The PDK used here is ASAP7 with modified .lib files: the timing, capacitance and power values were changed, while the .lef, .gds and wire RC files are unchanged. All results below are for the modified .lib, and differ from what the original PDK gives.

File: src/rtl/lvds_frame_aligner_pkg.sv
// Shared types and width helpers for the LVDS frame aligner.
// Counter widths are derived from the alignment limits with $clog2.
package lvds_frame_aligner_pkg;

    typedef enum logic [2:0] {
        ST_IDLE,
        ST_CHECK,
        ST_SLIP,
        ST_SETTLE,
        ST_VERIFY,
        ST_LOCKED
    } state_e;

    // Width of a counter that must be able to hold the value 'limit'.
    function automatic int unsigned cnt_width(input int unsigned limit);
        return (limit < 1) ? 1 : $clog2(limit + 1);
    endfunction

    // slip_count must hold 0..DW.
    function automatic int unsigned slip_width(input int unsigned dw);
        return $clog2(dw) + 1;
    endfunction

    localparam int unsigned DEF_N_LANES       = 2;
    localparam int unsigned DEF_DW            = 8;
    localparam int unsigned DEF_SETTLE_CYCLES = 4;
    localparam int unsigned DEF_LOCK_COUNT    = 16;
    localparam int unsigned DEF_LOSS_COUNT    = 4;

    localparam int unsigned SETTLE_CNT_W = cnt_width(DEF_SETTLE_CYCLES);
    localparam int unsigned MATCH_CNT_W  = cnt_width(DEF_LOCK_COUNT);
    localparam int unsigned LOSS_CNT_W   = cnt_width(DEF_LOSS_COUNT);
    localparam int unsigned SLIP_CNT_W   = slip_width(DEF_DW);

endpackage

File: src/rtl/lvds_frame_aligner_if.sv
// Control/data bundle between the deserialiser side and the frame aligner.
// master drives the lane words and controls; slave is the aligner.
interface lvds_frame_aligner_if #(
    parameter int unsigned N_LANES = 2,
    parameter int unsigned DW      = 8
);
    localparam int unsigned SW = lvds_frame_aligner_pkg::slip_width(DW);

    logic                    enable;
    logic                    realign;
    logic [DW-1:0]           frame_word;
    logic [N_LANES*DW-1:0]   data_in;
    logic                    bitslip;
    logic [N_LANES*DW-1:0]   data_out;
    logic                    data_valid;
    logic                    locked;
    logic [SW-1:0]           slip_count;
    logic                    error;

    modport master (
        output enable, realign, frame_word, data_in,
        input  bitslip, data_out, data_valid, locked, slip_count, error
    );

    modport slave (
        input  enable, realign, frame_word, data_in,
        output bitslip, data_out, data_valid, locked, slip_count, error
    );

endinterface

File: src/rtl/lvds_frame_aligner_align_counter.sv
// Saturating, synchronously clearable up-counter used for settle/match/loss timing.
// term_o flags the count one below LIMIT, i.e. the next increment reaches it.
module align_counter
    import lvds_frame_aligner_pkg::*;
#(
    parameter int unsigned LIMIT = 4,
    parameter int unsigned W     = cnt_width(LIMIT)
) (
    input  logic clk_i,
    input  logic rst_ni,
    input  logic clr_i,
    input  logic inc_i,
    output logic term_o
);

    logic [W-1:0] count_q, count_d;

    always_comb begin
        count_d = count_q;
        if (clr_i) begin
            count_d = '0;
        end else if (inc_i && (count_q != W'(LIMIT))) begin
            count_d = count_q + 1'b1;
        end
    end

    always_ff @(posedge clk_i or negedge rst_ni) begin
        if (!rst_ni) begin
            count_q <= '0;
        end else begin
            count_q <= count_d;
        end
    end

    assign term_o = (count_q == W'(LIMIT - 1));

endmodule

File: src/rtl/lvds_frame_aligner.sv
// Frame-lane word aligner: hunts with ISERDES bitslip pulses until the frame
// lane shows FRAME_PATTERN, verifies it, then holds lock and gates data_valid.
module lvds_frame_aligner
    import lvds_frame_aligner_pkg::*;
#(
    parameter int unsigned N_LANES       = 2,
    parameter int unsigned DW            = 8,
    parameter logic [DW-1:0] FRAME_PATTERN = 8'hF0,
    parameter int unsigned SETTLE_CYCLES = 4,
    parameter int unsigned LOCK_COUNT    = 16,
    parameter int unsigned LOSS_COUNT    = 4
) (
    input  logic                  sample_clk,
    input  logic                  reset_n,
    lvds_frame_aligner_if.slave   bus
);

    localparam int unsigned SW = slip_width(DW);

    state_e                  state_q;
    logic                    bitslip_q;
    logic                    data_valid_q;
    logic                    locked_q;
    logic                    error_q;
    logic [SW-1:0]           slip_count_q;
    logic [N_LANES*DW-1:0]   data_out_q;

    logic frame_match;
    logic hunt_abort;
    logic slip_wrap;
    logic settle_term, match_term, loss_term;
    logic settle_clr, match_clr, loss_clr;

    assign frame_match = (bus.frame_word == FRAME_PATTERN);
    assign hunt_abort  = !bus.enable || (bus.realign && (state_q != ST_IDLE));
    assign slip_wrap   = (slip_count_q == SW'(DW - 1));

    // Match counter stays at zero in CHECK, so a CHECK match loads it with 1.
    assign settle_clr = hunt_abort || (state_q != ST_SETTLE);
    assign match_clr  = hunt_abort || !frame_match ||
                        !((state_q == ST_CHECK) || (state_q == ST_VERIFY));
    assign loss_clr   = hunt_abort || frame_match || (state_q != ST_LOCKED);

    align_counter #(.LIMIT(SETTLE_CYCLES)) u_settle_cnt (
        .clk_i  (sample_clk),
        .rst_ni (reset_n),
        .clr_i  (settle_clr),
        .inc_i  (1'b1),
        .term_o (settle_term)
    );

    align_counter #(.LIMIT(LOCK_COUNT)) u_match_cnt (
        .clk_i  (sample_clk),
        .rst_ni (reset_n),
        .clr_i  (match_clr),
        .inc_i  (1'b1),
        .term_o (match_term)
    );

    align_counter #(.LIMIT(LOSS_COUNT)) u_loss_cnt (
        .clk_i  (sample_clk),
        .rst_ni (reset_n),
        .clr_i  (loss_clr),
        .inc_i  (1'b1),
        .term_o (loss_term)
    );

    always_ff @(posedge sample_clk or negedge reset_n) begin
        if (!reset_n) begin
            state_q      <= ST_IDLE;
            bitslip_q    <= 1'b0;
            data_valid_q <= 1'b0;
            locked_q     <= 1'b0;
            error_q      <= 1'b0;
            slip_count_q <= '0;
            data_out_q   <= '0;
        end else begin
            data_out_q   <= bus.data_in;
            bitslip_q    <= 1'b0;
            data_valid_q <= 1'b0;
            if (!bus.enable) begin
                state_q      <= ST_IDLE;
                locked_q     <= 1'b0;
                slip_count_q <= '0;
            end else if (bus.realign && (state_q != ST_IDLE)) begin
                state_q      <= ST_CHECK;
                locked_q     <= 1'b0;
                slip_count_q <= '0;
            end else begin
                unique case (state_q)
                    ST_IDLE: begin
                        state_q      <= ST_CHECK;
                        error_q      <= 1'b0;
                        slip_count_q <= '0;
                    end
                    // CHECK and VERIFY differ only in the match count carried in.
                    ST_CHECK, ST_VERIFY: begin
                        if (frame_match) begin
                            if (match_term) begin
                                state_q  <= ST_LOCKED;
                                locked_q <= 1'b1;
                            end else begin
                                state_q <= ST_VERIFY;
                            end
                        end else begin
                            state_q   <= ST_SLIP;
                            bitslip_q <= 1'b1;
                            if (slip_wrap) begin
                                slip_count_q <= '0;
                                error_q      <= 1'b1;
                            end else begin
                                slip_count_q <= slip_count_q + 1'b1;
                            end
                        end
                    end
                    ST_SLIP: begin
                        state_q <= ST_SETTLE;
                    end
                    ST_SETTLE: begin
                        if (settle_term) begin
                            state_q <= ST_CHECK;
                        end
                    end
                    ST_LOCKED: begin
                        if (!frame_match && loss_term) begin
                            state_q      <= ST_CHECK;
                            locked_q     <= 1'b0;
                            slip_count_q <= '0;
                        end else begin
                            data_valid_q <= 1'b1;
                        end
                    end
                    default: begin
                        state_q <= ST_IDLE;
                    end
                endcase
            end
        end
    end

    assign bus.bitslip    = bitslip_q;
    assign bus.data_out   = data_out_q;
    assign bus.data_valid = data_valid_q;
    assign bus.locked     = locked_q;
    assign bus.slip_count = slip_count_q;
    assign bus.error      = error_q;

endmodule

File: src/flat_wrapper.sv
// flat-port wrapper written by rule: the top's interface ports become plain ports
module lvds_frame_aligner_flat import lvds_frame_aligner_pkg::*;
#(
    parameter int unsigned N_LANES       = 2,
    parameter int unsigned DW            = 8,
    parameter logic [DW-1:0] FRAME_PATTERN = 8'hF0,
    parameter int unsigned SETTLE_CYCLES = 4,
    parameter int unsigned LOCK_COUNT    = 16,
    parameter int unsigned LOSS_COUNT    = 4
)
  (sample_clk, reset_n, bus_enable, bus_realign, bus_frame_word, bus_data_in, bus_bitslip, bus_data_out, bus_data_valid, bus_locked, bus_slip_count, bus_error);
  lvds_frame_aligner_if #(.N_LANES(N_LANES), .DW(DW)) bus_i ();
  input  logic sample_clk;
  input  logic reset_n;
  input wire logic [$bits(bus_i.enable)-1:0] bus_enable;
  input wire logic [$bits(bus_i.realign)-1:0] bus_realign;
  input wire logic [$bits(bus_i.frame_word)-1:0] bus_frame_word;
  input wire logic [$bits(bus_i.data_in)-1:0] bus_data_in;
  output wire logic [$bits(bus_i.bitslip)-1:0] bus_bitslip;
  output wire logic [$bits(bus_i.data_out)-1:0] bus_data_out;
  output wire logic [$bits(bus_i.data_valid)-1:0] bus_data_valid;
  output wire logic [$bits(bus_i.locked)-1:0] bus_locked;
  output wire logic [$bits(bus_i.slip_count)-1:0] bus_slip_count;
  output wire logic [$bits(bus_i.error)-1:0] bus_error;
  assign bus_i.enable = bus_enable;
  assign bus_i.realign = bus_realign;
  assign bus_i.frame_word = bus_frame_word;
  assign bus_i.data_in = bus_data_in;
  assign bus_bitslip = bus_i.bitslip;
  assign bus_data_out = bus_i.data_out;
  assign bus_data_valid = bus_i.data_valid;
  assign bus_locked = bus_i.locked;
  assign bus_slip_count = bus_i.slip_count;
  assign bus_error = bus_i.error;
  lvds_frame_aligner #(.N_LANES(N_LANES), .DW(DW), .FRAME_PATTERN(FRAME_PATTERN), .SETTLE_CYCLES(SETTLE_CYCLES), .LOCK_COUNT(LOCK_COUNT), .LOSS_COUNT(LOSS_COUNT)) u_core (.sample_clk(sample_clk), .reset_n(reset_n), .bus(bus_i));
endmodule
File: config.mk
export PLATFORM = asap7
export DESIGN_NAME = lvds_frame_aligner_flat
export DESIGN_NICKNAME = d
export VERILOG_FILES = /design/src/rtl/lvds_frame_aligner_pkg.sv /design/src/rtl/lvds_frame_aligner_if.sv /design/src/rtl/lvds_frame_aligner_align_counter.sv /design/src/rtl/lvds_frame_aligner.sv /design/src/flat_wrapper.sv
export SDC_FILE = /design/constraint.sdc
export NUM_CORES = 1
export LEC_CHECK = 0
export ABC_AREA = 1
export BUFFER_PORTS_ARGS = -buffer_cell BUFx2_ASAP7_75t_R
export CAP_MARGIN = 25
export CORE_MARGIN = 1
export CORE_UTILIZATION = 30
export CORNER = TC
export DETAILED_ROUTE_END_ITERATION = 16
export MAX_ROUTING_LAYER = M5
export PLACE_DENSITY = 0.61
export SYNTH_ARGS = -nofsm -noshare
export SYNTH_HDL_FRONTEND = slang
export SYNTH_SLANG_ARGS = --single-unit
export TC_NLDM_LIB_FILES = /design/modified/asap7sc7p5t_AO_RVT_TT_nldm_211120.lib /design/modified/asap7sc7p5t_INVBUF_RVT_TT_nldm_220122.lib /design/modified/asap7sc7p5t_OA_RVT_TT_nldm_211120.lib /design/modified/asap7sc7p5t_SIMPLE_RVT_TT_nldm_211120.lib /design/modified/asap7sc7p5t_SEQ_RVT_TT_nldm_220123.lib
File: constraint.sdc
# times in ps, capacitances in fF
create_clock -name sample_clk -period 780 [get_ports sample_clk]
set_input_delay 78 -clock sample_clk [delete_from_list [all_inputs] [get_ports sample_clk]]
set_output_delay 78 -clock sample_clk [all_outputs]
set_load 2 [all_outputs]
File: asap7_excerpts/config.mk
# Excerpt of asap7/config.mk
# A value set with ?= is a default, which the design's own settings replace.
export DONT_USE_CELLS          = *x1p*_ASAP7* *xp*_ASAP7*
export DONT_USE_CELLS          += SDF* ICG*
export MIN_ROUTING_LAYER       ?= M2
export MIN_CLK_ROUTING_LAYER   ?= M4
export MAX_ROUTING_LAYER       ?= M7
File: asap7_excerpts/tech.lef
# Excerpt of asap7/lef/asap7_tech_1x_201209.lef
LAYER M2
  TYPE ROUTING ;
  DIRECTION HORIZONTAL ;
  WIDTH 0.018 ;
  PITCH 0.045 0.036 ;
END M2
LAYER M3
  TYPE ROUTING ;
  DIRECTION VERTICAL ;
  PITCH 0.036 ;
  WIDTH 0.018 ;
END M3
LAYER M4
  TYPE ROUTING ;
  DIRECTION HORIZONTAL ;
  PITCH 0.048 ;
  WIDTH 0.024 ;
END M4
LAYER M5
  TYPE ROUTING ;
  DIRECTION VERTICAL ;
  PITCH 0.048 ;
  WIDTH 0.024 ;
END M5
LAYER M6
  TYPE ROUTING ;
  DIRECTION HORIZONTAL ;
  PITCH 0.064 ;
  WIDTH 0.032 ;
END M6
LAYER M7
  TYPE ROUTING ;
  DIRECTION VERTICAL ;
  PITCH 0.064 ;
  WIDTH 0.032 ;
  TYPE ROUTING ;
  DIRECTION VERTICAL ;
END M7
# Excerpt of asap7/lef/asap7sc7p5t_28_R_1x_220121a.lef
SITE asap7sc7p5t
  CLASS CORE ;
  SIZE 0.054 BY 0.270 ;
END asap7sc7p5t
File: asap7_excerpts/setRC.tcl
# Excerpt of asap7/setRC.tcl
# Resistance in kohm and capacitance in fF, per um of wire. Final timing uses extracted values instead.
set_layer_rc -layer M2 -resistance 4.62311E-02 -capacitance 1.84542E-01
set_layer_rc -layer M3 -resistance 3.63251E-02 -capacitance 1.53955E-01
set_layer_rc -layer M4 -resistance 2.03083E-02 -capacitance 1.89434E-01
set_layer_rc -layer M5 -resistance 1.93005E-02 -capacitance 1.71593E-01
set_layer_rc -layer M6 -resistance 1.18619E-02 -capacitance 1.76146E-01
set_layer_rc -layer M7 -resistance 1.25311E-02 -capacitance 1.47030E-01
set_wire_rc -signal -resistance 3.23151E-02 -capacitance 1.73323E-01
set_wire_rc -clock -resistance 5.13971E-02 -capacitance 1.44549E-01
File: asap7_excerpts/modified/cells.lib
/* Modified .lib (not the original ASAP7 values) */
/* Excerpt of the modified library that the flow read. Cells: for some kinds of gate, the type with
   the most total area after synthesis of the first run. Some cells of the worst setup path after
   layout of the first run are included. Delay tables are given for some arcs of that path, cut to
   the rows and columns near its slews and loads. Where several tables fit an arc's edges, the
   slowest sets its delay; tables that set no delay on this path are left out. Further tables are
   examples, with their first few index points only. All files have the units and conditions of the
   first. Other cells, attributes and tables are omitted. */
/* /design/modified/asap7sc7p5t_AO_RVT_TT_nldm_211120.lib (modified) */
library (asap7sc7p5t_AO_RVT_TT_nldm_211120) {
  delay_model : table_lookup;
  capacitive_load_unit (1,ff);
  leakage_power_unit : "1pW";
  time_unit : "1ps";
  voltage_unit : "1V";
  input_threshold_pct_fall : 50;
  input_threshold_pct_rise : 50;
  nom_voltage : 0.7;
  output_threshold_pct_fall : 50;
  output_threshold_pct_rise : 50;
  slew_lower_threshold_pct_fall : 10;
  slew_lower_threshold_pct_rise : 10;
  slew_upper_threshold_pct_fall : 90;
  slew_upper_threshold_pct_rise : 90;
  lu_table_template (delay_template_7x7_x1) {
    variable_1 : input_net_transition;
    variable_2 : total_output_net_capacitance;
  }
  cell (AOI21x1_ASAP7_75t_R) {
    area : 0.11664;
    leakage_power () {
      value : 67.2883;
    }
    pin (Y) {
      direction : output;
      function : "(!A1 * !B) + (!A2 * !B)";
      max_capacitance : 23.04;
      timing () {
        related_pin : "A2";
        timing_sense : negative_unate;
        timing_type : combinational;
        cell_rise (delay_template_7x7_x1) {
          index_1 ("40, 80");
          index_2 ("0.36, 0.72, 1.44, 2.88, 5.76, 11.52");
          values ( \
            "25.5491, 28.8125, 34.8104, 45.3772, 64.0929, 100.427", \
            "32.6725, 37.0372, 44.5256, 57.7776, 79.8103, 118.024" \
          );
        }
      }
      timing () {
        related_pin : "B";
        timing_sense : negative_unate;
        timing_type : combinational;
        when : "(A1 * !A2)";
        cell_rise (delay_template_7x7_x1) {
          index_1 ("10, 20, 40, 80");
          index_2 ("1.44, 2.88, 5.76, 11.52");
          values ( \
            "23.9613, 33.2712, 51.5512, 87.953", \
            "29.2147, 38.4178, 56.7577, 93.2559", \
            "37.9664, 49.0416, 67.654, 103.91", \
            "49.5254, 64.4461, 88.2586, 126.37" \
          );
        }
      }
    }
    pin (A1) {
      direction : input;
      capacitance : 0.956767;
    }
    pin (A2) {
      direction : input;
      capacitance : 0.828429;
    }
    pin (B) {
      direction : input;
      capacitance : 0.975558;
    }
  }
}
/* /design/modified/asap7sc7p5t_INVBUF_RVT_TT_nldm_220122.lib (modified) */
library (asap7sc7p5t_INVBUF_RVT_TT_nldm_211120) {
  lu_table_template (delay_template_7x7_x1) {
    variable_1 : input_net_transition;
    variable_2 : total_output_net_capacitance;
  }
  power_lut_template (power_template_7x7_x1) {
    variable_1 : input_transition_time;
    variable_2 : total_output_net_capacitance;
  }
  cell (BUFx6f_ASAP7_75t_R) {
    area : 0.1458;
    leakage_power () {
      value : 216.914;
    }
    pin (Y) {
      direction : output;
      function : "A";
      max_capacitance : 184.32;
      timing () {
        related_pin : "A";
        timing_sense : positive_unate;
        timing_type : combinational;
        cell_rise (delay_template_7x7_x1) {
          index_1 ("5, 10, 20");
          index_2 ("2.88, 5.76");
          values ( \
            "19.0956, 22.2435", \
            "21.3459, 24.4873", \
            "25.6432, 28.7719" \
          );
        }
      }
    }
    pin (A) {
      direction : input;
      capacitance : 1.2991;
    }
  }
  cell (INVx1_ASAP7_75t_R) {
    area : 0.04374;
    leakage_power () {
      value : 38.8807;
    }
    pin (Y) {
      direction : output;
      function : "!A";
      max_capacitance : 46.08;
      internal_power () {
        related_pin : "A";
        rise_power (power_template_7x7_x1) {
          index_1 ("5, 10, 20");
          index_2 ("0.72, 1.44, 2.88");
          values ( \
            "0.211542, 0.217077, 0.220816", \
            "0.202252, 0.207474, 0.209073", \
            "0.198995, 0.202296, 0.208857" \
          );
        }
      }
    }
    pin (A) {
      direction : input;
      capacitance : 0.52074;
    }
  }
  cell (INVx2_ASAP7_75t_R) {
    area : 0.05832;
    pin (Y) {
      direction : output;
      function : "!A";
      max_capacitance : 92.16;
      timing () {
        related_pin : "A";
        timing_sense : negative_unate;
        timing_type : combinational;
        cell_fall (delay_template_7x7_x1) {
          index_1 ("40, 80, 160");
          index_2 ("1.44, 2.88, 5.76");
          values ( \
            "21.2937, 29.1942, 40.9512", \
            "27.7826, 38.7113, 55.1624", \
            "35.816, 50.932, 73.3597" \
          );
        }
      }
    }
    pin (A) {
      direction : input;
      capacitance : 1.00196;
    }
  }
}
/* /design/modified/asap7sc7p5t_OA_RVT_TT_nldm_211120.lib (modified) */
library (asap7sc7p5t_OA_RVT_TT_nldm_211120) {
  lu_table_template (delay_template_7x7_x1) {
    variable_1 : input_net_transition;
    variable_2 : total_output_net_capacitance;
  }
  cell (OA21x2_ASAP7_75t_R) {
    area : 0.10206;
    leakage_power () {
      value : 161.818;
    }
    pin (Y) {
      direction : output;
      function : "(A1 * B) + (A2 * B)";
      max_capacitance : 92.16;
      timing () {
        related_pin : "A1";
        timing_sense : positive_unate;
        timing_type : combinational;
        cell_rise (delay_template_7x7_x1) {
          index_1 ("5, 10");
          index_2 ("1.44, 2.88, 5.76");
          values ( \
            "40.8077, 47.9426, 60.3264", \
            "43.7501, 50.8802, 63.2487" \
          );
        }
      }
    }
    pin (A1) {
      direction : input;
      capacitance : 0.477028;
    }
    pin (A2) {
      direction : input;
      capacitance : 0.503006;
    }
    pin (B) {
      direction : input;
      capacitance : 0.492482;
    }
  }
}
/* /design/modified/asap7sc7p5t_SIMPLE_RVT_TT_nldm_211120.lib (modified) */
library (asap7sc7p5t_SIMPLE_RVT_TT_nldm_211120) {
  lu_table_template (delay_template_7x7_x1) {
    variable_1 : input_net_transition;
    variable_2 : total_output_net_capacitance;
  }
  power_lut_template (power_template_7x7_x1) {
    variable_1 : input_transition_time;
    variable_2 : total_output_net_capacitance;
  }
  cell (AND3x1_ASAP7_75t_R) {
    area : 0.08748;
    leakage_power () {
      value : 85.646;
    }
    pin (Y) {
      direction : output;
      function : "(A * B * C)";
      max_capacitance : 46.08;
      timing () {
        related_pin : "A";
        timing_sense : positive_unate;
        timing_type : combinational;
        cell_rise (delay_template_7x7_x1) {
          index_1 ("5, 10, 20");
          index_2 ("0.72, 1.44, 2.88");
          values ( \
            "25.4077, 29.7953, 37.2989", \
            "26.9108, 31.3533, 38.7707", \
            "30.2355, 34.5503, 42.0407" \
          );
        }
      }
    }
    pin (A) {
      direction : input;
      capacitance : 0.471804;
    }
    pin (B) {
      direction : input;
      capacitance : 0.442412;
    }
    pin (C) {
      direction : input;
      capacitance : 0.441832;
    }
  }
  cell (NAND2x1_ASAP7_75t_R) {
    area : 0.08748;
    leakage_power () {
      value : 80.2872;
    }
    pin (Y) {
      direction : output;
      function : "(!A) + (!B)";
      max_capacitance : 46.08;
      internal_power () {
        related_pin : "B";
        rise_power (power_template_7x7_x1) {
          index_1 ("5, 10");
          index_2 ("0.72, 1.44");
          values ( \
            "0.341255, 0.35483", \
            "0.32783, 0.338466" \
          );
        }
      }
    }
    pin (A) {
      direction : input;
      capacitance : 0.802048;
    }
    pin (B) {
      direction : input;
      capacitance : 0.802168;
    }
  }
  cell (NAND3x1_ASAP7_75t_R) {
    area : 0.16038;
    pin (Y) {
      direction : output;
      function : "(!A) + (!B) + (!C)";
      max_capacitance : 46.08;
      timing () {
        related_pin : "C";
        timing_sense : negative_unate;
        timing_type : combinational;
        cell_fall (delay_template_7x7_x1) {
          index_1 ("80, 160");
          index_2 ("1.44, 2.88");
          values ( \
            "31.1348, 39.6071", \
            "36.5071, 47.7303" \
          );
        }
      }
    }
    pin (A) {
      direction : input;
      capacitance : 1.0478;
    }
    pin (B) {
      direction : input;
      capacitance : 1.02087;
    }
    pin (C) {
      direction : input;
      capacitance : 0.97848;
    }
  }
  cell (NOR2x1_ASAP7_75t_R) {
    area : 0.08748;
    leakage_power () {
      value : 79.6009;
    }
    pin (Y) {
      direction : output;
      function : "(!A * !B)";
      max_capacitance : 46.08;
      timing () {
        related_pin : "B";
        timing_sense : negative_unate;
        timing_type : combinational;
        cell_fall (delay_template_7x7_x1) {
          index_1 ("40, 80, 160");
          index_2 ("1.44, 2.88");
          values ( \
            "29.5573, 39.5685", \
            "39.2004, 53.0076", \
            "52.6256, 71.4105" \
          );
        }
      }
    }
    pin (A) {
      direction : input;
      capacitance : 0.801088;
    }
    pin (B) {
      direction : input;
      capacitance : 0.813744;
    }
  }
  cell (OR2x2_ASAP7_75t_R) {
    area : 0.08748;
    leakage_power () {
      value : 117.145;
    }
    pin (Y) {
      direction : output;
      function : "(A) + (B)";
      max_capacitance : 92.16;
      timing () {
        related_pin : "A";
        timing_sense : positive_unate;
        timing_type : combinational;
        cell_rise (delay_template_7x7_x1) {
          index_1 ("5, 10, 20");
          index_2 ("1.44, 2.88");
          values ( \
            "23.7364, 28.0646", \
            "25.9997, 30.3483", \
            "30.3197, 34.6122" \
          );
        }
      }
    }
    pin (A) {
      direction : input;
      capacitance : 0.425642;
    }
    pin (B) {
      direction : input;
      capacitance : 0.437442;
    }
  }
  cell (TIEHIx1_ASAP7_75t_R) {
    area : 0.04374;
    leakage_power () {
      value : 0.727771;
    }
    pin (H) {
      direction : output;
      function : "1";
    }
  }
  cell (XOR2x2_ASAP7_75t_R) {
    area : 0.16038;
    leakage_power () {
      value : 174.685;
    }
    pin (Y) {
      direction : output;
      function : "(A * !B) + (!A * B)";
      max_capacitance : 92.16;
      timing () {
        related_pin : "A";
        timing_sense : positive_unate;
        timing_type : combinational;
        when : "!B";
        cell_rise (delay_template_7x7_x1) {
          index_1 ("5, 10");
          index_2 ("1.44, 2.88, 5.76");
          values ( \
            "33.5961, 39.2939, 49.0588", \
            "35.3554, 41.0493, 50.8141" \
          );
        }
      }
    }
    pin (A) {
      direction : input;
      capacitance : 0.939254;
    }
    pin (B) {
      direction : input;
      capacitance : 0.991472;
    }
  }
}
/* /design/modified/asap7sc7p5t_SEQ_RVT_TT_nldm_220123.lib (modified) */
library (asap7sc7p5t_SEQ_RVT_TT_nldm_220123) {
  lu_table_template (delay_template_7x7) {
    variable_1 : input_net_transition;
    variable_2 : total_output_net_capacitance;
  }
  power_lut_template (passive_power_template_7x1) {
    variable_1 : input_transition_time;
  }
  cell (DFFASRHQNx1_ASAP7_75t_R) {
    area : 0.37908;
    leakage_power () {
      value : 242.386;
    }
    pin (QN) {
      direction : output;
      function : "IQN";
      max_capacitance : 46.08;
      timing () {
        related_pin : "CLK";
        timing_sense : non_unate;
        timing_type : rising_edge;
        cell_rise (delay_template_7x7) {
          index_1 ("40, 80");
          index_2 ("2.88, 5.76");
          values ( \
            "125.609, 149.027", \
            "138.727, 162.145" \
          );
        }
      }
    }
    pin (CLK) {
      direction : input;
      capacitance : 0.435125;
      internal_power () {
        when : "(!D * !RESETN * !SETN * !QN)";
        rise_power (passive_power_template_7x1) {
          index_1 ("5, 10");
          values ( \
            "0.491306, 0.485959" \
          );
        }
      }
    }
    pin (D) {
      direction : input;
      capacitance : 0.527978;
    }
    pin (RESETN) {
      direction : input;
      capacitance : 0.695403;
    }
    pin (SETN) {
      direction : input;
      capacitance : 1.01468;
    }
    ff (IQN,IQNN) {
      clear : "!SETN";
      clocked_on : "CLK";
      next_state : "!D";
      preset : "!RESETN";
    }
  }
}
The following results are with the modified .lib, not the original.
# The excerpt's cells in the synthesized netlist of the first run
synth_cell_usage:
  columns: ["lib_cell", "n", "total_area_um2"]
  rows:
  - ["DFFASRHQNx1", 38, 14.405]
  - ["NAND2x1", 20, 1.750]
  - ["INVx1", 36, 1.575]
  - ["NOR2x1", 16, 1.400]
  - ["AND3x1", 14, 1.225]
  - ["AOI21x1", 10, 1.166]
  - ["NAND3x1", 4, 0.642]
  - ["XOR2x2", 3, 0.481]
  - ["OA21x2", 4, 0.408]
  - ["INVx2", 5, 0.292]
  - ["OR2x2", 2, 0.175]
  - ["BUFx6f", 1, 0.146]
  - ["TIEHIx1", 1, 0.044]
  - ["types not in the excerpt (11)", 29, 3.120]
  - ["total", 183, 26.827]

# Cell delays on the worst setup path of the routed design of the first run
# With extracted wires. A load is pins plus wire; the timer also models wire resistance, so a delay can differ from the table's value at that load.
layout_launch:
  kind: "register -> register"
  launch_clock_arrival_ps: 70.8
layout_arcs:
  columns: ["lib_cell", "pins", "edge_in_out", "input_wire_delay_ps", "input_slew_ps", "load_cap_fF", "arc_delay_ps"]
  rows:
  - ["DFFASRHQNx1", "CLK->QN", "rise->rise", 0.0, 45.6, 5.03, 144.8]
  - ["NAND3x1", "C->Y", "rise->fall", 0.2, 98.3, 1.76, 34.4]
  - ["AOI21x1", "A2->Y", "fall->rise", 0.1, 42.9, 7.36, 75.0]
  - ["INVx2", "A->Y", "rise->fall", 0.9, 120.4, 1.07, 28.4]
  - ["AOI21x1", "B->Y", "fall->rise", 0.1, 36.8, 2.96, 47.7]
  - ["NOR2x1", "B->Y", "rise->fall", 0.4, 71.8, 1.94, 41.6]
  - ["AOI21x1", "A2->Y", "fall->rise", 0.2, 45.8, 0.66, 29.4]
layout_path_end:
  t_arrival_ps: 474.2
  required_time_ps: 818.6
  setup_slack_ps: 344.5

The following results are with the modified .lib, not the original.
==> qor.yml, run 1 <==
die_w_um: 11.5
ys_seq_area_share_pct: 53.7
r2r_cells: 6
routed_wl_um: 444
syn_to_final_growth_pct: 33.5
cts.sink_count: 38
setup_tns_ps: 0
rsz0062_at_grt: "false"
grt_overflow: 0
grt_util_m3_pct: 8.12
via_count: 1801
clockBufferDepth: 2
synth-xor-area-share_pct: 2.39
grt_busiest_layer: "M2"
cts_tree: "built"
critPathLaunch: "u_core.state_q[1]"
leakage_nw: 17.7
dp_slack_ps: 353
holdWs_ps: 12.4
post_drt_wl_per_cell_um: 1.23
synth_compound_area_share_pct: 7.61
status: "finished clean"
dr.pass1.iters: 3
insertion_delay_ps: 71
min_path_type: "primary input to register"
num_io_pins: 52
core-area_um2: 86.3
cts.clk_slew.worst_paths_ps: 46
start_util_pct: 31.1
grt_pass1_wl_um: 763
postCtsSetupBuffers: 0
layoutNonFillerInstCount: 361
final-max-slew-violation-count: 0
drc: 0
grt_use_m2_pct: 9.94
path_class: "register to register"
ant_nets: 0
fin_ws_ps: 344
routed_via_density: 4.99
synth_seq_cells: 38
synth_adder_area_share_pct: 0
fillers: 456
m3WireLength_um: 196
grt_pass1_vias: 1731
startpoint_type: "register"
wl_m4_um: 51
synth-simple-area-share_pct: 27.8
grt_usage_pct: 5.70
cts_made_buffers: 5
crit_end: "u_core.bus.slip_count[3]"
fmax_mhz: 2300
rr_endpoint: "u_core.bus.slip_count[3]"
crit_required_ps: 819
skew_ps: 7.13
dp.cells: 337
power_density_mw_per_mm2: 3950
wirelength_m2_um: 183
drive_above_1_share_pct: 37.5
synth_comb_area_leader: "simple AND/OR/NAND/NOR gates"
grt_start_max_net_pins: 39
ir_drop_v: 0.000928
die_y_um: 11.5
synthesis.area_um2: 26.8
grt_use_m4_pct: 2.31
drt_iter0_markers: 31
gp_congestion: 0.551
worst_pin_slew_ps: 201
ys_warn_count: 1
r2r_setup_slack_ps: 344
dieArea_um2: 131
cp.arrival_ps: 474
period_needed_ps: 436
crit_path_end_kind: "register"
cts_root_buf: "BUFx2"
crit_fanout: 10
dp_hpwl_um: 348
nNetsFinal: 320
max_cap_violations: 0
timing.rr.start: "u_core.state_q[1]"
max-slew-margin-rel_pct: 37.1
syn_inst: 183
finalSetupViolCount: 0
synth.distinct_cells: 24
port_buffers: 51
rows: 34
hold_violations: 0
antenna_cells: 0
postSynthAreaPerCell_um2: 0.147
cts_htree_levels: 2
min_period_over_period_pct: 55.8
## cells by family after synthesis
family                 after synthesis
AND/OR/NAND/NOR                     78
buffers and inverters               44
flip-flops                          38
AO/OA/AOI/OAI                       18
XOR/XNOR                             4
other                                1
## report_power, final
| part | leakage (nW) | internal, mW | total [mW] | switching [mW] |
|---|---|---|---|---|
| Clock | 0.463 | 0.0149 | 0.0337 | 0.0188 |
| Combinational | 12.1 | 0.0144 | 0.0268 | 0.0124 |
| Sequential | 5.13 | 0.0790 | 0.0811 | 0.00206 |
## routing by layer
metal,share of wire (%),vias up
M3,44,101
M5,2.5,0
M1,-,728
M2,41,956
M4,11,16
M7,0,-
M6,0,0
## sequential cells by signal, summed over array words and instances (netlist names), 3 cells and up
name,flops
u_core.bus.data_out,16
u_core.u_match_cnt.count_q,5
u_core.bus.slip_count,4
u_core.state_q,3
u_core.u_loss_cnt.count_q,3
u_core.u_settle_cnt.count_q,3
## area by class of cell
class,instances,area [µm²],area share [%]
inverters,42,2.01,5.62
clock buffers,6,0.539,1.51
multi-input cells,100,10.1,28.3
clock inverters,2,0.175,0.489
tie cells,38,1.66,4.64
flip-flops and latches,38,14.4,40.2
repair buffers,67,4.88,13.6
well taps,68,1.98,5.54
## timing repair
| item | in CTS | in global routing |
|---|---|---|
| hold buffers | 16 | 0 |
| endpoints found under the setup margin | 0 | 0 |
| endpoints found under the hold margin | 16 | 0 |
| resized for setup | 0 | 0 |
## worst max-delay path: stages, from the launching register on
cell and delay [ps]:
DFFASRHQNx1 145, NAND3x1 34, AOI21x1 75, INVx2 28, AOI21x1 48, NOR2x1 42, AOI21x1 29
## placed cells by master, fill, tap and decap left out
| master | instances |
|---|---|
| OR4x1 | 1 |
| OR3x1 | 1 |
| INVx4 | 2 |
| DFFASRHQNx1 | 38 |
| AND2x2 | 13 |
| BUFx2 | 72 |
| XOR2x2 | 3 |
| INVx8 | 1 |
| INVx2 | 5 |
| OA21x2 | 4 |
| INVx1 | 36 |
| OAI21x1 | 3 |
| NAND2x1 | 20 |
| AND5x1 | 1 |
| AND3x1 | 14 |
| NAND3x1 | 4 |
| AND4x1 | 1 |
| OR2x2 | 2 |
| XNOR2x2 | 1 |
| TIEHIx1 | 38 |
| OA211x2 | 1 |
| AOI21x1 | 10 |
| NOR2x1 | 16 |
| NAND2x2 | 5 |
| BUFx8 | 1 |
## per-stage QoR
step	total power [mW]	cell area, µm²	utilization [%]
after floorplan	0.101	28.4	-
after global placement	0.109	33.9	39.3
after detailed placement	0.109	33.9	39.3
after CTS	0.143	35.8	41.5
after global routing	0.146	35.8	41.5
final	0.142	35.8	41.5
## Yosys cell counts
library cell	n	area, µm²
DFFASRHQNx1	38	14.4
INVx1	36	1.57
NAND2x1	20	1.75
NOR2x1	16	1.40
AND3x1	14	1.22
AND2x2	13	1.14
AOI21x1	10	1.17
INVx2	5	0.292
NAND2x2	5	0.729
NAND3x1	4	0.642
OA21x2	4	0.408
OAI21x1	3	0.350
XOR2x2	3	0.481
OR2x2	2	0.175
AND4x1	1	0.102
AND5x1	1	0.117
BUFx2	1	0.0729
BUFx6f	1	0.146
INVx8	1	0.146
OA211x2	1	0.117
OR3x1	1	0.0875
OR4x1	1	0.102
TIEHIx1	1	0.0437
XNOR2x2	1	0.160
## worst min path at each step
| stage | startpoint | to | slack (ps) | depth (start not counted) |
|---|---|---|---|---|
| after floorplan | reset_n | u_core.bus.bitslip | 43 | 0 |
| after global placement | bus_data_in[10] | u_core.bus.data_out[10] | 82 | 1 |
| after detailed placement | bus_data_in[12] | u_core.bus.data_out[12] | 82 | 1 |
| after CTS | bus_data_in[9] | u_core.bus.data_out[9] | 8 | 2 |
| after global routing | bus_data_in[9] | u_core.bus.data_out[9] | 4 | 2 |
| final | bus_data_in[9] | u_core.bus.data_out[9] | 12 | 2 |
(Power assumes the default switching activity.)
==> run 2: changes to the inputs <==
Settings changed: PLACE_DENSITY 0.61 to 0.63.
Clock period 780 ps to 390 ps, I/O delays scaled along.
The following results are with the modified .lib, not the original.
==> qor.yml, run 2 (synthesis gave the netlist of run 1 again) <==
status: "finished, violations left"  # was finished clean
violations: "negative setup slack"
crit_fanout: 6  # was 10
max_cap_violations: 0  # unchanged
grt_pass1_vias: 1953  # was 1731
core-area_um2: 86.3  # unchanged
fin_ws_ps: -5.90  # was 344 ps
stdcell_area_um2: 40.0  # was 35.8 µm²
dpl_cell_area_um2: 34.9  # was 33.9 µm²
clockBufferDepth: 2  # unchanged
die_w_um: 11.5  # unchanged
routed_wl_um: 509  # was 444 µm
largest_reg_flops: 16  # unchanged
leakage_nw: 20.7  # was 17.7 nW
drive_above_1_share_pct: 48.2  # was 37.5%
drc: 0  # unchanged
cts_htree_levels: 2  # unchanged
grt_overflow: 0  # unchanged
post-route-util_pct: 46.4  # was 41.5%
holdWs_ps: 15.9  # was 12.4 ps
final-max-slew-violation-count: 0  # unchanged
dp.cells: 346  # was 337
power_density_mw_per_mm2: 7430  # was 3950 mW/mm²
rsz0062_at_grt: "true"  # was false
fmax_mhz: 2530  # was 2300 MHz
syn_to_final_growth_pct: 49.1  # was 33.5%
crit_required_ps: 430  # was 819 ps
p_total_mw: 0.297  # was 0.142 mW
layoutNonFillerInstCount: 410  # was 361
drt_iter0_markers: 49  # was 31
worst_pin_slew_ps: 200  # was 201 ps
grt_usage_pct: 6.45  # was 5.70%
dr.pass1.iters: 3  # unchanged
min_period_over_period_pct: 102  # was 55.8%
hold_violations: 0  # unchanged
start_util_pct: 31.1  # unchanged
register_area_um2: 14.4  # unchanged
startpoint_type: "register"  # unchanged
multi_input_area_um2: 10.4  # was 10.1 µm²
max-slew-margin-rel_pct: 37.5  # was 37.1%
post_drt_wl_per_cell_um: 1.24  # was 1.23 µm
grt_pass1_wl_um: 856  # was 763 µm
period_needed_ps: 396  # was 436 ps
cts_tree: "built"  # unchanged
nNetsFinal: 369  # was 320
layout_commonest_cell: "BUFx2"  # unchanged
path_class: "register to register"  # unchanged
routed_via_density: 4.91  # was 4.99
cts_made_buffers: 5  # unchanged
skew_ps: 7.13  # about the same
setup_tns_ps: -17.9  # was 0 ps
min_path_type: "primary input to asynchronous set/reset pin"  # was primary input to register
die_y_um: 11.5  # unchanged
dp_slack_ps: -5.75  # was 353 ps
ant_nets: 0  # unchanged
antenna_cells: 0  # unchanged
cts.sink_count: 38  # unchanged
gp_congestion: 0.541  # was 0.551
cts_root_buf: "BUFx2"  # unchanged
layout_common_cells: "BUFx2 (107), DFFASRHQNx1 (38), TIEHIx1 (38)"  # was BUFx2 (72), DFFASRHQNx1 (38), TIEHIx1 (38)
via_count: 2013  # was 1801
dieArea_um2: 131  # unchanged
fillers: 443  # was 456
num_io_pins: 52  # unchanged
crit_path_end_kind: "register"  # unchanged
cts.clk_slew.worst_paths_ps: 46  # about the same
finalSetupViolCount: 4  # was 0
rows: 34  # unchanged
ir_drop_v: 0.00167  # was 0.000928 V
dp_hpwl_um: 366  # was 348 µm
insertion_delay_ps: 73  # was 71 ps
cp.arrival_ps: 436  # was 474 ps
grt_start_max_net_pins: 39  # unchanged
port_buffers: 51  # unchanged
run 2: changes by cell type in the layout (fill, tap and decap cells not counted), sizes merged:
| cell | previous run | this run |
|---|---|---|
| BUF | 73 | 122 |
run 2: worst max-delay path: stages (launching register included):
cell         delay (ps)
DFFASRHQNx1         129
BUFx3                45
AND2x2               28
INVx2                14
AND2x4               27
NAND2x2              17
AOI21x1              39
NOR2x1               36
AOI21x1              28
run 2: area by class of cell:
cell class,instances,area share (%)
Clock buffer,6,1.35
Inverter,42,5.14
Timing Repair Buffer,116,21.9
Sequential cell,38,36.0
Multi-Input combinational cell,100,26.0
Tap cell,68,4.96
Tie cell,38,4.16
Clock inverter,2,0.437
run 2: path summary, 6_finish.rpt:
path / startpoint / to / slack (ps) / depth (start not counted)
worst max-delay path: u_core.state_q[2] / u_core.bus.slip_count[3] / -6 / 8
max in group asynchronous: reset_n / u_core.bus.data_out[14] / 324 / 3
worst min-delay path: reset_n / u_core.bus.data_out[7] / 16 / 3
worst max register to register: u_core.state_q[2] / u_core.bus.slip_count[3] / -6 / 8
min in group sample_clk: bus_enable / u_core.state_q[0] / 16 / 4
worst min register to register: u_core.bus.locked / u_core.bus.locked / 99 / 1
run 2: metal layers:
metal	track usage (%)	vias to the layer above	wire length [µm]	part of all wire (%)
M1	-	826	-	-
M3	9.66	109	247	49
M2	11.0	1058	198	39
M5	1.59	0	16	3.1
M4	2.01	20	47	9.2
M6	-	0	0	0
M7	-	-	0	0
run 2: report_power, final:
part,total [mW],leakage [nW],internal (mW),switching (mW)
clock,0.0683,0.463,0.0298,0.0385
combinational,0.0669,15.1,0.0385,0.0284
sequential,0.162,5.13,0.158,0.00398
run 2: what timing repair did:
action,4_1_cts,5_1_grt
cloned,0,0
pin swaps,4,1
hold endpoints to repair,55,0
resized for setup,6,1
hold buffers,51,0
endpoints found under the setup margin,6,6
setup buffers,3,2
==> run 3: changes to the inputs <==
Settings changed: CORE_UTILIZATION 30 to 25, PLACE_DENSITY 0.63 to 0.59.
The following results are with the modified .lib, not the original.
==> qor.yml, run 3 (synthesis gave the netlist of run 1 again) <==
rsz0062_at_grt: "true"  # unchanged
leakage_nw: 20.8  # was 20.7 nW
cts_made_buffers: 5  # unchanged
drt_iter0_markers: 30  # was 49
clockBufferDepth: 2  # unchanged
num_io_pins: 52  # unchanged
skew_ps: 7.36  # was 7.13 ps
dp_slack_ps: -9.65  # was -5.75 ps
finalSetupViolCount: 6  # was 4
cp_slowest_cell: "DFFASRHQNx1"  # unchanged
insertion_delay_ps: 72  # was 73 ps
crit_fanout: 5  # was 6
final-max-slew-violation-count: 0  # unchanged
dp_hpwl_um: 369  # was 366 µm
crit_chain: "NAND3x1 -> AOI21x1 -> BUFx6f -> AND2x4 -> NAND2x2 -> NAND3x1 -> AOI21x1"  # was BUFx3 -> AND2x2 -> INVx2 -> AND2x4 -> NAND2x2 -> AOI21x1 -> NOR2x1 -> AOI21x1
layout_commonest_cell: "BUFx2"  # unchanged
dieArea_um2: 153  # was 131 µm²
max_stage_delay_ps: 139  # was 129 ps
grt_pass1_vias: 1950  # was 1953
nNetsFinal: 369  # unchanged
post_drt_wl_per_cell_um: 1.20  # was 1.24 µm
min_period_over_period_pct: 102  # about the same
routed_wl_um: 500  # was 509 µm
path_delay_family: "flip-flops"  # unchanged
period_needed_ps: 399  # was 396 ps
violations: "negative setup slack"  # unchanged
power_density_mw_per_mm2: 7600  # was 7430 mW/mm²
status: "finished, violations left"  # unchanged
fmax_mhz: 2500  # was 2530 MHz
start_util_pct: 25.4  # was 31.1%
drive_above_1_share_pct: 48.0  # was 48.2%
worst_pin_slew_ps: 164  # was 200 ps
largest_reg_flops: 16  # unchanged
grt_pass1_wl_um: 843  # was 856 µm
path_class: "register to register"  # unchanged
dr.pass1.iters: 3  # unchanged
ir_drop_v: 0.00347  # was 0.00167 V
gp_congestion: 0.542  # was 0.541
ant_nets: 0  # unchanged
cts_htree_levels: 2  # unchanged
hold_violations: 0  # unchanged
cts.clk_slew.worst_paths_ps: 42  # was 46 ps
grt_start_max_net_pins: 32  # was 39
crit_required_ps: 432  # was 430 ps
via_count: 1956  # was 2013
layout_common_cells: "BUFx2 (109), DFFASRHQNx1 (38), TIEHIx1 (38)"  # was BUFx2 (107), DFFASRHQNx1 (38), TIEHIx1 (38)
cp.arrival_ps: 442  # was 436 ps
holdWs_ps: 4.90  # was 15.9 ps
fin_ws_ps: -9.37  # was -5.90 ps
max_cap_violations: 0  # unchanged
port_buffers: 51  # unchanged
syn_to_final_growth_pct: 50.8  # was 49.1%
min_path_type: "primary input to asynchronous set/reset pin"  # unchanged
drc: 0  # unchanged
antenna_cells: 0  # unchanged
cts.sink_count: 38  # unchanged
max-slew-margin-rel_pct: 48.9  # was 37.5%
die_y_um: 12.4  # was 11.5 µm
path_buf_inv: 1  # was 2
rows: 38  # was 34
grt_overflow: 0  # unchanged
cts_tree: "built"  # unchanged
startpoint_type: "register"  # unchanged
crit_path_end_kind: "register"  # unchanged
die_w_um: 12.4  # was 11.5 µm
core-area_um2: 106  # was 86.3 µm²
cts_root_buf: "BUFx2"  # unchanged
routed_via_density: 4.68  # was 4.91
grt_usage_pct: 5.58  # was 6.45%
run 3: final cells by class:
class,count,area [µm²]
Clock buffer,7,0.744
Clock inverter,1,0.0875
Fill cell,545,65.4
Inverter,42,2.04
Multi-Input combinational cell,100,10.6
Sequential cell,38,14.4
Tap cell,76,2.22
Tie cell,38,1.66
Timing Repair Buffer,116,8.75
run 3: per-stage QoR:
step           utilization [%]  area (µm²)  TNS, ps  power (mW)  std cells
2_1_floorplan                -        28.5    -66.8       0.202        220
3_3_place_gp              33.1        35.0    -3.06       0.222        353
3_5_place_dp              33.1        35.0    -12.8       0.222        353
4_1_cts                   38.2        40.4    -21.3       0.310        418
5_1_grt                   38.2        40.5     -106       0.317        418
6_report                  38.2        40.5    -25.5       0.307        418
run 3: timing repair:
action	in CTS	in global routing
setup endpoints to repair	6	9
hold buffers	53	0
cloned	1	0
setup buffers	3	1
gates resized for setup	7	4
pin swaps	11	3
endpoints found under the hold margin	55	0
run 3: worst register-to-register path, stage by stage (launching register included):
cell         delay [ps]
DFFASRHQNx1         139
NAND3x1              68
AOI21x1              37
BUFx6f               38
AND2x4               26
NAND2x2              18
NAND3x1              22
AOI21x1              23
run 3: worst paths after layout:
path	start	cells past startpoint	end	slack [ps]
hold / removal	reset_n	4	u_core.bus.bitslip	5
min in group sample_clk	bus_data_in[3]	4	u_core.bus.data_out[3]	17
hold reg to reg	u_core.bus.slip_count[3]	1	u_core.bus.slip_count[3]	97
max in group asynchronous	reset_n	5	u_core.bus.locked	261
setup / recovery	u_core.state_q[2]	7	u_core.bus.locked	-9
setup reg to reg	u_core.state_q[2]	7	u_core.bus.locked	-9
run 3: metal layers:
layer  global-route usage [%]  part of all wire (%)  routed length (µm)  vias up
M7                          -                     0                   0        -
M6                          -                     0                   0        0
M5                       1.86                   4.0                  20        0
M4                       1.64                    10                  51       16
M3                       8.19                    45                 224       87
M2                       9.36                    41                 204     1027
M1                          -                     -                   -      826
run 3: power by group:
group	switching, mW	total, mW	internal, mW
combinational	0.0287	0.0679	0.0391
clock	0.0376	0.0777	0.0401
sequential	0.00387	0.162	0.158
total	0.0701	0.307	0.237
